$ cat src/rtl/disp_pkg.sv
// Shared definitions for the locker display arbiter: digit codes, the
// arbiter state encoding, source encodings and digit clean-up helpers.
package disp_pkg;

  // Seven-segment digit codes understood by the display scanner
  localparam logic [3:0] NUM0  = 4'h0;
  localparam logic [3:0] NUM1  = 4'h1;
  localparam logic [3:0] NUM2  = 4'h2;
  localparam logic [3:0] NUM3  = 4'h3;
  localparam logic [3:0] NUM4  = 4'h4;
  localparam logic [3:0] NUM5  = 4'h5;
  localparam logic [3:0] NUM6  = 4'h6;
  localparam logic [3:0] NUM7  = 4'h7;
  localparam logic [3:0] NUM8  = 4'h8;
  localparam logic [3:0] NUM9  = 4'h9;
  localparam logic [3:0] NONE  = 4'hA;
  localparam logic [3:0] ERROR = 4'hB;

  typedef enum logic [1:0] {
    IDLE      = 2'd0,
    SHOW_CODE = 2'd1,
    SHOW_ERR  = 2'd2
  } state_t;

  // Display owner reported on src
  localparam logic [1:0] SRC_KEY  = 2'd0;
  localparam logic [1:0] SRC_CODE = 2'd1;
  localparam logic [1:0] SRC_ERR  = 2'd2;

  // Codes the scanner cannot render are shown as blank
  function automatic logic [3:0] digit_clean(input logic [3:0] d);
    return (d > ERROR) ? NONE : d;
  endfunction

  function automatic logic [11:0] digits_clean(input logic [11:0] d);
    return {digit_clean(d[11:8]), digit_clean(d[7:4]), digit_clean(d[3:0])};
  endfunction

endpackage

$ cat src/rtl/disp_hold_timer.sv
// Hold timer for timed display messages. Counts 0..HOLD_MS-1 from the
// last start pulse and then saturates; o_expire is high on the last count.
module disp_hold_timer #(
  parameter int HOLD_MS = 3000
) (
  input  logic clk_1k,
  input  logic rst,
  input  logic i_start,
  output logic o_expire
);

  localparam int             W    = (HOLD_MS > 1) ? $clog2(HOLD_MS) : 1;
  localparam logic [W-1:0]   LAST = W'(HOLD_MS - 1);

  logic [W-1:0] r_cnt;

  // Count up from a start pulse, holding at the last value instead of wrapping
  always_ff @(posedge clk_1k) begin
    // NOTE: state registers use non-blocking assignments so every flop
    // samples the pre-edge values; reset here is synchronous.
    if (rst || i_start) begin
      r_cnt <= '0;
    end else if (r_cnt != LAST) begin
      r_cnt <= r_cnt + W'(1);
    end
  end

  assign o_expire = (r_cnt == LAST);

endmodule

$ cat src/rtl/disp_arbiter.sv
// Display arbiter for the locker's 3-digit seven-segment display.
// Shares the digits between keypad entry, a timed pickup code and a timed
// error message. An error preempts a code; the preempted (or newly
// requested) code is replayed for a full hold period after the error.
// Optional build macro DISP_BLINK_EN: blink the error message with a
// half-period of BLINK_HALF cycles; otherwise the error is shown steadily.
module disp_arbiter
  import disp_pkg::*;
#(
  parameter int HOLD_MS    = 3000,
  parameter int BLINK_HALF = 250
) (
  input  logic        clk_1k,
  input  logic        rst,
  input  logic        key_valid,
  input  logic [11:0] key_digits,
  input  logic        code_req,
  input  logic [11:0] code_digits,
  input  logic        err_req,
  input  logic [3:0]  err_code,
  output logic [3:0]  ds2,
  output logic [3:0]  ds1,
  output logic [3:0]  ds0,
  output logic [1:0]  src,
  output logic        done
);

  state_t      r_state, w_next;
  logic        w_start, w_expire, w_done;
  logic [11:0] r_code, w_code_nx;
  logic [3:0]  r_err, w_err_nx;
  logic        r_pend, w_pend_nx;
  logic [11:0] w_ds, r_ds;
  logic [1:0]  w_src, r_src;
  logic        r_done;

`ifdef DISP_BLINK_EN
  localparam int            BW     = (BLINK_HALF > 1) ? $clog2(BLINK_HALF) : 1;
  localparam logic [BW-1:0] B_LAST = BW'(BLINK_HALF - 1);
  logic [BW-1:0] r_blink_cnt;
  logic          r_blink_on;
`else
  // BLINK_HALF has no effect in the steady-error build
  logic w_unused_blink;
  assign w_unused_blink = (BLINK_HALF != 0);
`endif

  disp_hold_timer #(.HOLD_MS(HOLD_MS)) u_hold (
    .clk_1k   (clk_1k),
    .rst      (rst),
    .i_start  (w_start),
    .o_expire (w_expire)
  );

  // State register
  always_ff @(posedge clk_1k) begin
    if (rst) r_state <= IDLE;
    else     r_state <= w_next;
  end

  // Next state, latch updates, timer start and the display content for this state
  always_comb begin
    // NOTE: every output of this block gets a default first so no path
    // leaves a signal unassigned, which would infer a latch.
    w_next    = r_state;
    w_start   = 1'b0;
    w_done    = 1'b0;
    w_code_nx = r_code;
    w_err_nx  = r_err;
    w_pend_nx = r_pend;
    w_ds      = {NONE, NONE, NONE};
    w_src     = SRC_KEY;

    case (r_state)
      IDLE: begin
        if (key_valid) w_ds = digits_clean(key_digits);
        if (err_req) begin
          // Error wins a tie; a simultaneous code waits in the pending slot
          w_next   = SHOW_ERR;
          w_start  = 1'b1;
          w_err_nx = err_code;
          if (code_req) begin
            w_code_nx = code_digits;
            w_pend_nx = 1'b1;
          end
        end else if (code_req) begin
          w_next    = SHOW_CODE;
          w_start   = 1'b1;
          w_code_nx = code_digits;
        end
      end

      SHOW_CODE: begin
        w_ds  = digits_clean(r_code);
        w_src = SRC_CODE;
        if (err_req) begin
          // The code on screen (or a code arriving now) is replayed later
          w_next    = SHOW_ERR;
          w_start   = 1'b1;
          w_err_nx  = err_code;
          w_pend_nx = 1'b1;
          if (code_req) w_code_nx = code_digits;
        end else if (code_req) begin
          w_start   = 1'b1;
          w_code_nx = code_digits;
        end else if (w_expire) begin
          w_next  = IDLE;
          w_start = 1'b1;
          w_done  = 1'b1;
        end
      end

      SHOW_ERR: begin
        w_ds  = {ERROR, NONE, digit_clean(r_err)};
        w_src = SRC_ERR;
`ifdef DISP_BLINK_EN
        if (!r_blink_on) w_ds = {NONE, NONE, NONE};
`endif
        // The newest code request always replaces the pending one
        if (code_req) begin
          w_code_nx = code_digits;
          w_pend_nx = 1'b1;
        end
        if (err_req) begin
          w_start  = 1'b1;
          w_err_nx = err_code;
        end else if (w_expire) begin
          w_start   = 1'b1;
          w_done    = 1'b1;
          w_pend_nx = 1'b0;
          w_next    = (r_pend || code_req) ? SHOW_CODE : IDLE;
        end
      end

      default: w_next = IDLE;
    endcase
  end

  // Latched message contents and the pending-code flag
  always_ff @(posedge clk_1k) begin
    if (rst) begin
      r_code <= {NONE, NONE, NONE};
      r_err  <= NUM0;
      r_pend <= 1'b0;
    end else begin
      r_code <= w_code_nx;
      r_err  <= w_err_nx;
      r_pend <= w_pend_nx;
    end
  end

  // Registered outputs to the scanner and the control FSM
  always_ff @(posedge clk_1k) begin
    if (rst) begin
      r_ds   <= {NONE, NONE, NONE};
      r_src  <= SRC_KEY;
      r_done <= 1'b0;
    end else begin
      r_ds   <= w_ds;
      r_src  <= w_src;
      r_done <= w_done;
    end
  end

`ifdef DISP_BLINK_EN
  // Blink phase: restarts "on" whenever an error is entered or restarted
  always_ff @(posedge clk_1k) begin
    if (rst || (w_start && (w_next == SHOW_ERR))) begin
      r_blink_cnt <= '0;
      r_blink_on  <= 1'b1;
    end else if (r_blink_cnt == B_LAST) begin
      r_blink_cnt <= '0;
      r_blink_on  <= ~r_blink_on;
    end else begin
      r_blink_cnt <= r_blink_cnt + BW'(1);
    end
  end
`endif

  assign ds2  = r_ds[11:8];
  assign ds1  = r_ds[7:4];
  assign ds0  = r_ds[3:0];
  assign src  = r_src;
  assign done = r_done;

endmodule

$ cat config.mk
export PLATFORM = ihp-sg13g2
export DESIGN_NAME = disp_arbiter
export DESIGN_NICKNAME = d
export VERILOG_FILES = /design/src/rtl/disp_pkg.sv /design/src/rtl/disp_hold_timer.sv /design/src/rtl/disp_arbiter.sv
export SDC_FILE = /design/constraint.sdc
export NUM_CORES = 1
export LEC_CHECK = 0
export ABC_AREA = 1
export BUFFER_PORTS_ARGS = -buffer_cell sg13g2_buf_2
export CAP_MARGIN = 0
export CELL_PAD_IN_SITES_DETAIL_PLACEMENT = 1
export CELL_PAD_IN_SITES_GLOBAL_PLACEMENT = 2
export CORE_ASPECT_RATIO = 1.2
export CORE_UTILIZATION = 32
export DETAILED_ROUTE_END_ITERATION = 10
export PLACE_DENSITY = 0.82
export RECOVER_POWER = 100
export SLEW_MARGIN = 20
export SYNTH_ARGS = -nofsm -noshare
export SYNTH_HDL_FRONTEND = slang
export SYNTH_SLANG_ARGS = --single-unit
$ cat constraint.sdc
create_clock -name clk_1k -period 1.1 [get_ports clk_1k]
set_input_delay 0.11 -clock clk_1k [delete_from_list [all_inputs] [get_ports clk_1k]]
set_output_delay 0.11 -clock clk_1k [all_outputs]
set_load 0.01 [all_outputs]
==> summary.txt, run 1 <==
STA
  – Max Freq: 0.950 GHz
  – Crit path time final: 1.05 ns
  – Rel. slew slack: 91.7%
  – Worst Setup Slack, final: 0.0473 ns
  – Slew Viols, Final: 0
  – Worst clock skew: 0.00676 ns
  – Post-route clock period utilization: 95.7%
  – Max-fanout violation count: 0
  – Setup-failing EPs final: 0
  – Worst slew pin tran: 0.208 ns
  – Final hold vios: 0

Clock tree
  – Clk sinks: 46
  – Worst-skew pair later-pin latency: 0.24 ns
  – Reg clk slew, reported paths: 0.05 ns
  – CTS tree: built
  – # H-tree levels: 3
  – Num CTS Buffers: 9
  – CTS root buffer: buf_4
  – Hold buffer count at CTS: 0
  – Clock tree buffer depth: 2

Detailed routing
  – Routed Antenna Nets: 0
  – Final wirelength: 8.88 mm
  – Drt wl/cell: 22.0 um
  – DRC viols: 0
  – Drt first pass iters: 4
  – Routed vias: 1989
  – Drt via density: 4.94
  – Initial drt markers: 96

Floorplan
  – # rows: 32
  – Die X: 138 um
  – Core area: 0.0124 mm2
  – I/O Pins: 48
  – Initial cell density of the core: 32.6%
  – Tap Count: 0
  – Die ar.: 0.0217 mm2
  – Chip Height: 158 um

Placed design
  – Placed inst area: 0.00501 mm2
  – Post-DP HPWL: 7.22 mm
  – Inst Count DP: 380
  – Port bufs: 47
  – Dpl ws: -0.0214 ns
  – Gpl congestion: 0.527

Critical path
  – CP Data Arrival Time: 1.17 ns
  – CP max FO: 4
  – Worst Setup End Kind: flip-flop
  – Reg2reg path depth: 9
  – Worst EP required: 1.22 ns
  – Setup CP Type: reg -> reg
  – Worst Setup Start Kind: flip-flop

Synthesis
  – Yosys warns: 1
  – Synth area leaders: dfrbpq_1 56%, a21oi_1 7.9%, o21ai_1 5.6%
  – Syn Std Cell Area: 0.00404 mm2
  – Mapped Avg Cell Area: 15.6 um2
  – Post-synth top cells: 46 x dfrbpq_1, 40 x inv_1, 35 x a21oi_1
  – Top_reg_cell synth: dfrbpq_1
  – Cells after Synth: 258
  – Post-synth top area cell: dfrbpq_1
  – Top-count cell post-synth: dfrbpq_1
  – Synth top area share: 55.8%
  – #FFs+latches synth: 46
  – Sequential element share of the synthesized area: 55.8%
  – Synth cell types: 27

Global routing
  – First-pass GRT wire length: 13.9 mm
  – Vias in the first global route: 2166
  – Global-route usage over all layers: 5.86%
  – Largest net degree at the start of global routing: 9
  – Antenna violations before repair: 0
  – Grt total ovfl: 0

Cells and area
  – Layout fillers: 929
  – ANT cells: 0
  – Design Area, Final: 0.00529 mm2
  – Layout area overhead: 31.2%
  – Finished Layout Cells: 403
  – Share of layout cells above drive strength 1: 17.4%
  – Net count, final: 436

Min path
  – Worst min path class: in -> reg
  – WHS Path Cells: 3

Power and ir drop
  – Total chip power: 3400 uW
  – P_leak: 0.420 uW
  – Pwr per Cell Area: 643 mW/mm2
  – Peak VDD IR: 4.33 mV

Status
  – Status: finished, final reports clean

Job
  – Max cap viols: 0
state kept, by name (all words and copies together), names as in the netlist:
| signal | cells |
|---|---|
| r_code | 12 |
| r_ds | 12 |
| u_hold.r_cnt | 12 |
| r_err | 4 |
| r_state | 2 |
| src | 2 |
| done | 1 |
| r_pend | 1 |
layer usage:
metal	GRT usage, %	wire, um
Metal3	7.95	3450
Metal5	0	0
Metal4	0	31
Metal2	16.9	5410
layout make-up:
cell class	count	area [um2]	area share [%]
sequential	46	2260	42.7
clock inverter	2	10.9	0.206
multi-input combinational	164	1510	28.6
inverter	41	225	4.25
timing repair buffer	95	818	15.5
clock buffer	9	131	2.47
tie	46	334	6.31
critical path, stage by stage (launching register included):
cell,delay (ns)
dfrbpq_2,0.20
nand3_1,0.09
buf_4,0.10
nor2_2,0.05
nand3_1,0.13
nor3_2,0.15
nand2_2,0.08
inv_2,0.04
nand2_2,0.05
a21oi_2,0.05
power breakdown:
| group | total, uW | internal (uW) | switching (uW) |
|---|---|---|---|
| combinational | 351 | 140 | 211 |
| sequential | 2370 | 2330 | 31.2 |
| clock | 687 | 307 | 380 |
| total | 3400 | 2780 | 622 |
through the flow:
step	util, %	hold slack (ns)	setup TNS, ns
finish	42.8	0.0294	0
global route	42.8	0.00750	-0.0116
CTS	41.8	0.0206	-0.00653
detailed placement	40.5	0.279	-0.115
global placement	40.5	0.275	0
floorplan	-	0.210	0
layout by cell type (no fill, tap or decap), types with 4 or more instances in the layout:
cell	Yosys	routed
nand2b_1	4	4
nand2_1	28	26
nand3_1	16	16
dfrbpq_1	46	42
buf_1	4	54
o21ai_1	25	25
dfrbpq_2	0	4
buf_2	0	36
nand2_2	2	4
tiehi	1	46
buf_4	1	11
a21oi_1	35	35
inv_1	40	42
nor2_1	19	17
nor2_2	4	6
nor3_1	10	8
final timing paths:
kind / startpoint / end / slack (ns)
max: u_hold.r_cnt[1] / u_hold.r_cnt[11] / 0.05
min: code_digits[6] / r_code[6] / 0.03
max reg2reg: u_hold.r_cnt[1] / u_hold.r_cnt[11] / 0.05
min reg2reg: u_hold.r_cnt[8] / u_hold.r_cnt[8] / 0.30
kinds of logic after synthesis:
group                  Yosys count  share of synthesized area (%)
AND/OR/NAND/NOR                 93                           19.6
buffers and inverters           47                           7.24
other                            1                          0.180
flip-flops                      46                           55.8
AO/OA/AOI/OAI                   66                           15.3
XOR/XNOR                         5                           1.80
repair_timing:
item	4_1_cts	5_1_grt
pin swaps	1	2
setup buffers	2	10
gates resized for setup	1	16
endpoints found under the setup margin	13	15
Note: power is estimated with default switching activity, not from simulation.
==> inputs of run 2 (changes only) <==
- ABC_AREA: 1 -> 0
- CAP_MARGIN: 0 -> 40
- CORE_UTILIZATION: 32 -> 33
- PLACE_DENSITY: 0.82 -> 0.83
==> run 2 against run 1 <==
  * Sequential power shrank 2%
  * Highest routed layer unchanged
  * Synthesized cell count fell by 7.8%
  * Critical path type unchanged
  * Core utilization grew 0.81 points
==> summary.txt, run 2 <==
Power and ir drop
  – Internal power: 2710 uW (was 2780 uW)
  – Sequential share of power: 71.8% (was 69.5%)
  – Total chip power: 3230 uW (was 3400 uW)
  – Psw: 527 uW (was 622 uW)
  – Peak VDD IR: 6.25 mV (was 4.33 mV)
  – Switching Share: 16.3% (was 18.3%)
  – Clock Power Share: 20.7% (was 20.2%)
  – P_leak: 0.396 uW (was 0.420 uW)
  – Pwr per Cell Area: 631 mW/mm2 (was 643 mW/mm2)
  – Comb power frac: 7.5% (was 10.3%)

Clock tree
  – # H-tree levels: 3 (unchanged)
  – Worst-skew pair later-pin latency: 0.24 ns (about the same)
  – Reg clk slew, reported paths: 0.05 ns (about the same)
  – Clk sinks: 46 (unchanged)
  – CTS tree: built (unchanged)
  – CTS root buffer: buf_4 (unchanged)
  – Num CTS Buffers: 9 (unchanged)
  – Clock tree buffer depth: 2 (unchanged)

Placed design
  – Port bufs: 47 (unchanged)
  – Post-DP HPWL: 6.84 mm (was 7.22 mm)
  – Placed inst area: 0.00490 mm2 (was 0.00501 mm2)
  – Gpl congestion: 0.491 (was 0.527)
  – Inst Count DP: 347 (was 380)

Global routing
  – Grt peak-use layer: Metal2 (unchanged)
  – First-pass GRT wire length: 13.5 mm (was 13.9 mm)
  – Metal2 Usage GRT: 16.3% (was 16.9%)
  – Global-route usage over all layers: 5.90% (was 5.86%)
  – Grt total ovfl: 0 (unchanged)
  – Vias in the first global route: 2095 (was 2166)
  – Antenna violations before repair: 0 (unchanged)
  – Largest net degree at the start of global routing: 9 (unchanged)
  – Metal4 Track Usage GR: 0% (unchanged)
  – Metal3 Usage GRT: 8.17% (was 7.95%)

STA
  – Slew Viols, Final: 0 (unchanged)
  – Max-fanout violation count: 0 (unchanged)
  – Worst clock skew: 0.00605 ns (was 0.00676 ns)
  – Final hold vios: 0 (unchanged)
  – Setup TNS: 0 ns (unchanged)
  – Max Freq: 0.919 GHz (was 0.950 GHz)
  – Crit path time final: 1.09 ns (was 1.05 ns)
  – Hold WS: 0.0417 ns (was 0.0294 ns)
  – Post-route clock period utilization: 98.9% (was 95.7%)
  – RSZ-0062 raised after global routing: yes
  – Setup-failing EPs final: 0 (unchanged)
  – Worst slew pin tran: 0.199 ns (was 0.208 ns)
  – Rel. slew slack: 92.0% (was 91.7%)

Floorplan
  – Initial cell density of the core: 34.3% (was 32.6%)
  – Die ar.: 0.0212 mm2 (was 0.0217 mm2)
  – Chip Height: 156 um (was 158 um)
  – Tap Count: 0 (unchanged)
  – Die X: 136 um (was 138 um)
  – I/O Pins: 48 (unchanged)
  – Core area: 0.0118 mm2 (was 0.0124 mm2)
  – # rows: 31 (was 32)

Detailed routing
  – Drt first pass iters: 4 (unchanged)
  – Routed Antenna Nets: 0 (unchanged)
  – Drt via density: 5.07 (was 4.94)
  – Routed vias: 1861 (was 1989)
  – Drt wl/cell: 23.4 um (was 22.0 um)
  – DRC viols: 0 (unchanged)
  – Initial drt markers: 99 (was 96)
  – Final wirelength: 8.59 mm (was 8.88 mm)

Synthesis
  – #FFs+latches synth: 46 (unchanged)
  – Top-count cell post-synth: dfrbpq_1 (unchanged)
  – Post-synth top area cell: dfrbpq_1 (unchanged)
  – Synth area leaders: dfrbpq_1 56%, nand2_1 7.4%, a21oi_1 5.2% (was dfrbpq_1 56%, a21oi_1 7.9%, o21ai_1 5.6%)
  – Synth top area share: 55.9% (was 55.8%)
  – Top_reg_cell synth: dfrbpq_1 (unchanged)
  – Syn Std Cell Area: 0.00403 mm2 (was 0.00404 mm2)
  – Sequential element share of the synthesized area: 55.9% (was 55.8%)
  – Yosys warns: 1 (unchanged)
  – Cells after Synth: 238 (was 258)
  – Synth cell types: 32 (was 27)
  – Post-synth top cells: 46 x dfrbpq_1, 41 x nand2_1, 23 x a21oi_1 (was 46 x dfrbpq_1, 40 x inv_1, 35 x a21oi_1)
  – Mapped Avg Cell Area: 16.9 um2 (was 15.6 um2)

Cells and area
  – Commonest non-fill, non-tap cell in the layout: tiehi (was buf_1)
  – Most frequent cells in the layout: 46 x tiehi, 43 x buf_1, 41 x nand2_1, 41 x dfrbpq_1, 38 x buf_2 (was 54 x buf_1, 46 x tiehi, 42 x inv_1, 42 x dfrbpq_1, 36 x buf_2)
  – Layout fillers: 857 (was 929)
  – Registers with the most flip-flops: r_code (12), r_ds (12), u_hold.r_cnt (12) (unchanged)
  – Layout area overhead: 27.1% (was 31.2%)
  – Share of layout cells above drive strength 1: 16.3% (was 17.4%)
  – Finished Layout Cells: 367 (was 403)
  – Design Area, Final: 0.00513 mm2 (was 0.00529 mm2)
  – Net count, final: 400 (was 436)
  – ANT cells: 0 (unchanged)

Status
  – Status: finished, final reports clean (unchanged)

Min path
  – Hold Crit Start: err_code[0] (was code_digits[6])
  – WHS Path Cells: 3 (unchanged)
  – Hold Path Sink: r_err[0] (was r_code[6])
  – Worst min path class: in -> reg (unchanged)

Critical path
  – Worst EP required: 1.22 ns (about the same)
  – Reg-to-reg startpoint: u_hold.r_cnt[0] (was u_hold.r_cnt[1])
  – Reg2reg setup slack: 0.01 ns (was 0.05 ns)
  – Setup CP Type: reg -> reg (unchanged)
  – Worst Setup Start Kind: flip-flop (unchanged)
  – CP max FO: 6 (was 4)
  – Reg2reg path depth: 6 (was 9)
  – Worst Setup End Kind: flip-flop (unchanged)
  – Worst R2R End: u_hold.r_cnt[8] (was u_hold.r_cnt[11])
  – CP Data Arrival Time: 1.21 ns (was 1.17 ns)

Job
  – Max cap viols: 0 (unchanged)
## run 2: cell types whose count changed after synthesis, sizes merged, moves of 5 or more
cell   before  now
a21oi      36   23
and2        2   10
inv        41   10
nand2      30   42
nor2       23   12
nor2b       1   10
nor3       11    5
o21ai      25    8
or2         0    5
xnor2       3    8
## run 2: worst max-delay path: stages (launching register included)
cell and delay (ns):
dfrbpq_1 0.19, nand4_1 0.17, buf_2 0.15, buf_1 0.08
or4_1 0.19, xnor2_1 0.10, and2_1 0.11
## run 2: how the worst max path moves through the flow
stage | end | cells after the start | slack [ns] | start
after floorplan | u_hold.r_cnt[9] | 6 | 0.09 | u_hold.r_cnt[1]
after global placement | u_hold.r_cnt[1] | 5 | 0.01 | u_hold.r_cnt[2]
after detailed placement | u_hold.r_cnt[11] | 5 | -0.04 | u_hold.r_cnt[5]
after CTS | u_hold.r_cnt[1] | 5 | 0.0007 | u_hold.r_cnt[2]
after global routing | r_state[0] | 5 | -0.04 | u_hold.r_cnt[7]
final | u_hold.r_cnt[8] | 6 | 0.01 | u_hold.r_cnt[0]
## run 2: kinds of logic after synthesis
group	count (synthesis)	synth area share (%)
xor+xnor	9	3.24
simple gates	124	27.5
buf+inv	18	3.24
mux	1	0.495
compound gates	39	9.44
flops	46	55.9
other cells	1	0.180
## run 2: timing repair
action,in CTS,in global routing
gates resized for setup,3,9
endpoints found under the setup margin,9,16
hold buffers,0,0
setup buffers,4,5
pin swaps,3,8
## run 2: through the flow
step	util, %	setup slack [ns]
after floorplan	-	0.0938
after global placement	41.7	0.0141
after detailed placement	41.7	-0.0351
after CTS	43.3	0.000687
after global routing	43.6	-0.0415
final	43.6	0.0118
## run 2: cell type report
type / instances / area [um2] / share of cell area, %
clock buffers: 9 / 131 / 2.55
clock inverters: 2 / 10.9 / 0.212
inverters: 10 / 54.4 / 1.06
multi-input cells: 173 / 1680 / 32.7
flip-flops and latches: 46 / 2260 / 44.1
tie cells: 46 / 334 / 6.51
repair buffers: 81 / 657 / 12.8
## run 2: power groups by stage
stage	sequential (uW)	clock [uW]	combinational [uW]
after floorplan	2340	0	136
after global placement	2350	0	243
after detailed placement	2350	0	247
after CTS	2320	694	248
after global routing	2320	763	279
final	2320	669	244
## run 2: metal layers
metal   part of all wire [%]  routed length (um)
Metal5                     0                   0
Metal2                    60                5190
Metal3                    38                3280
Metal4                   1.3                 115
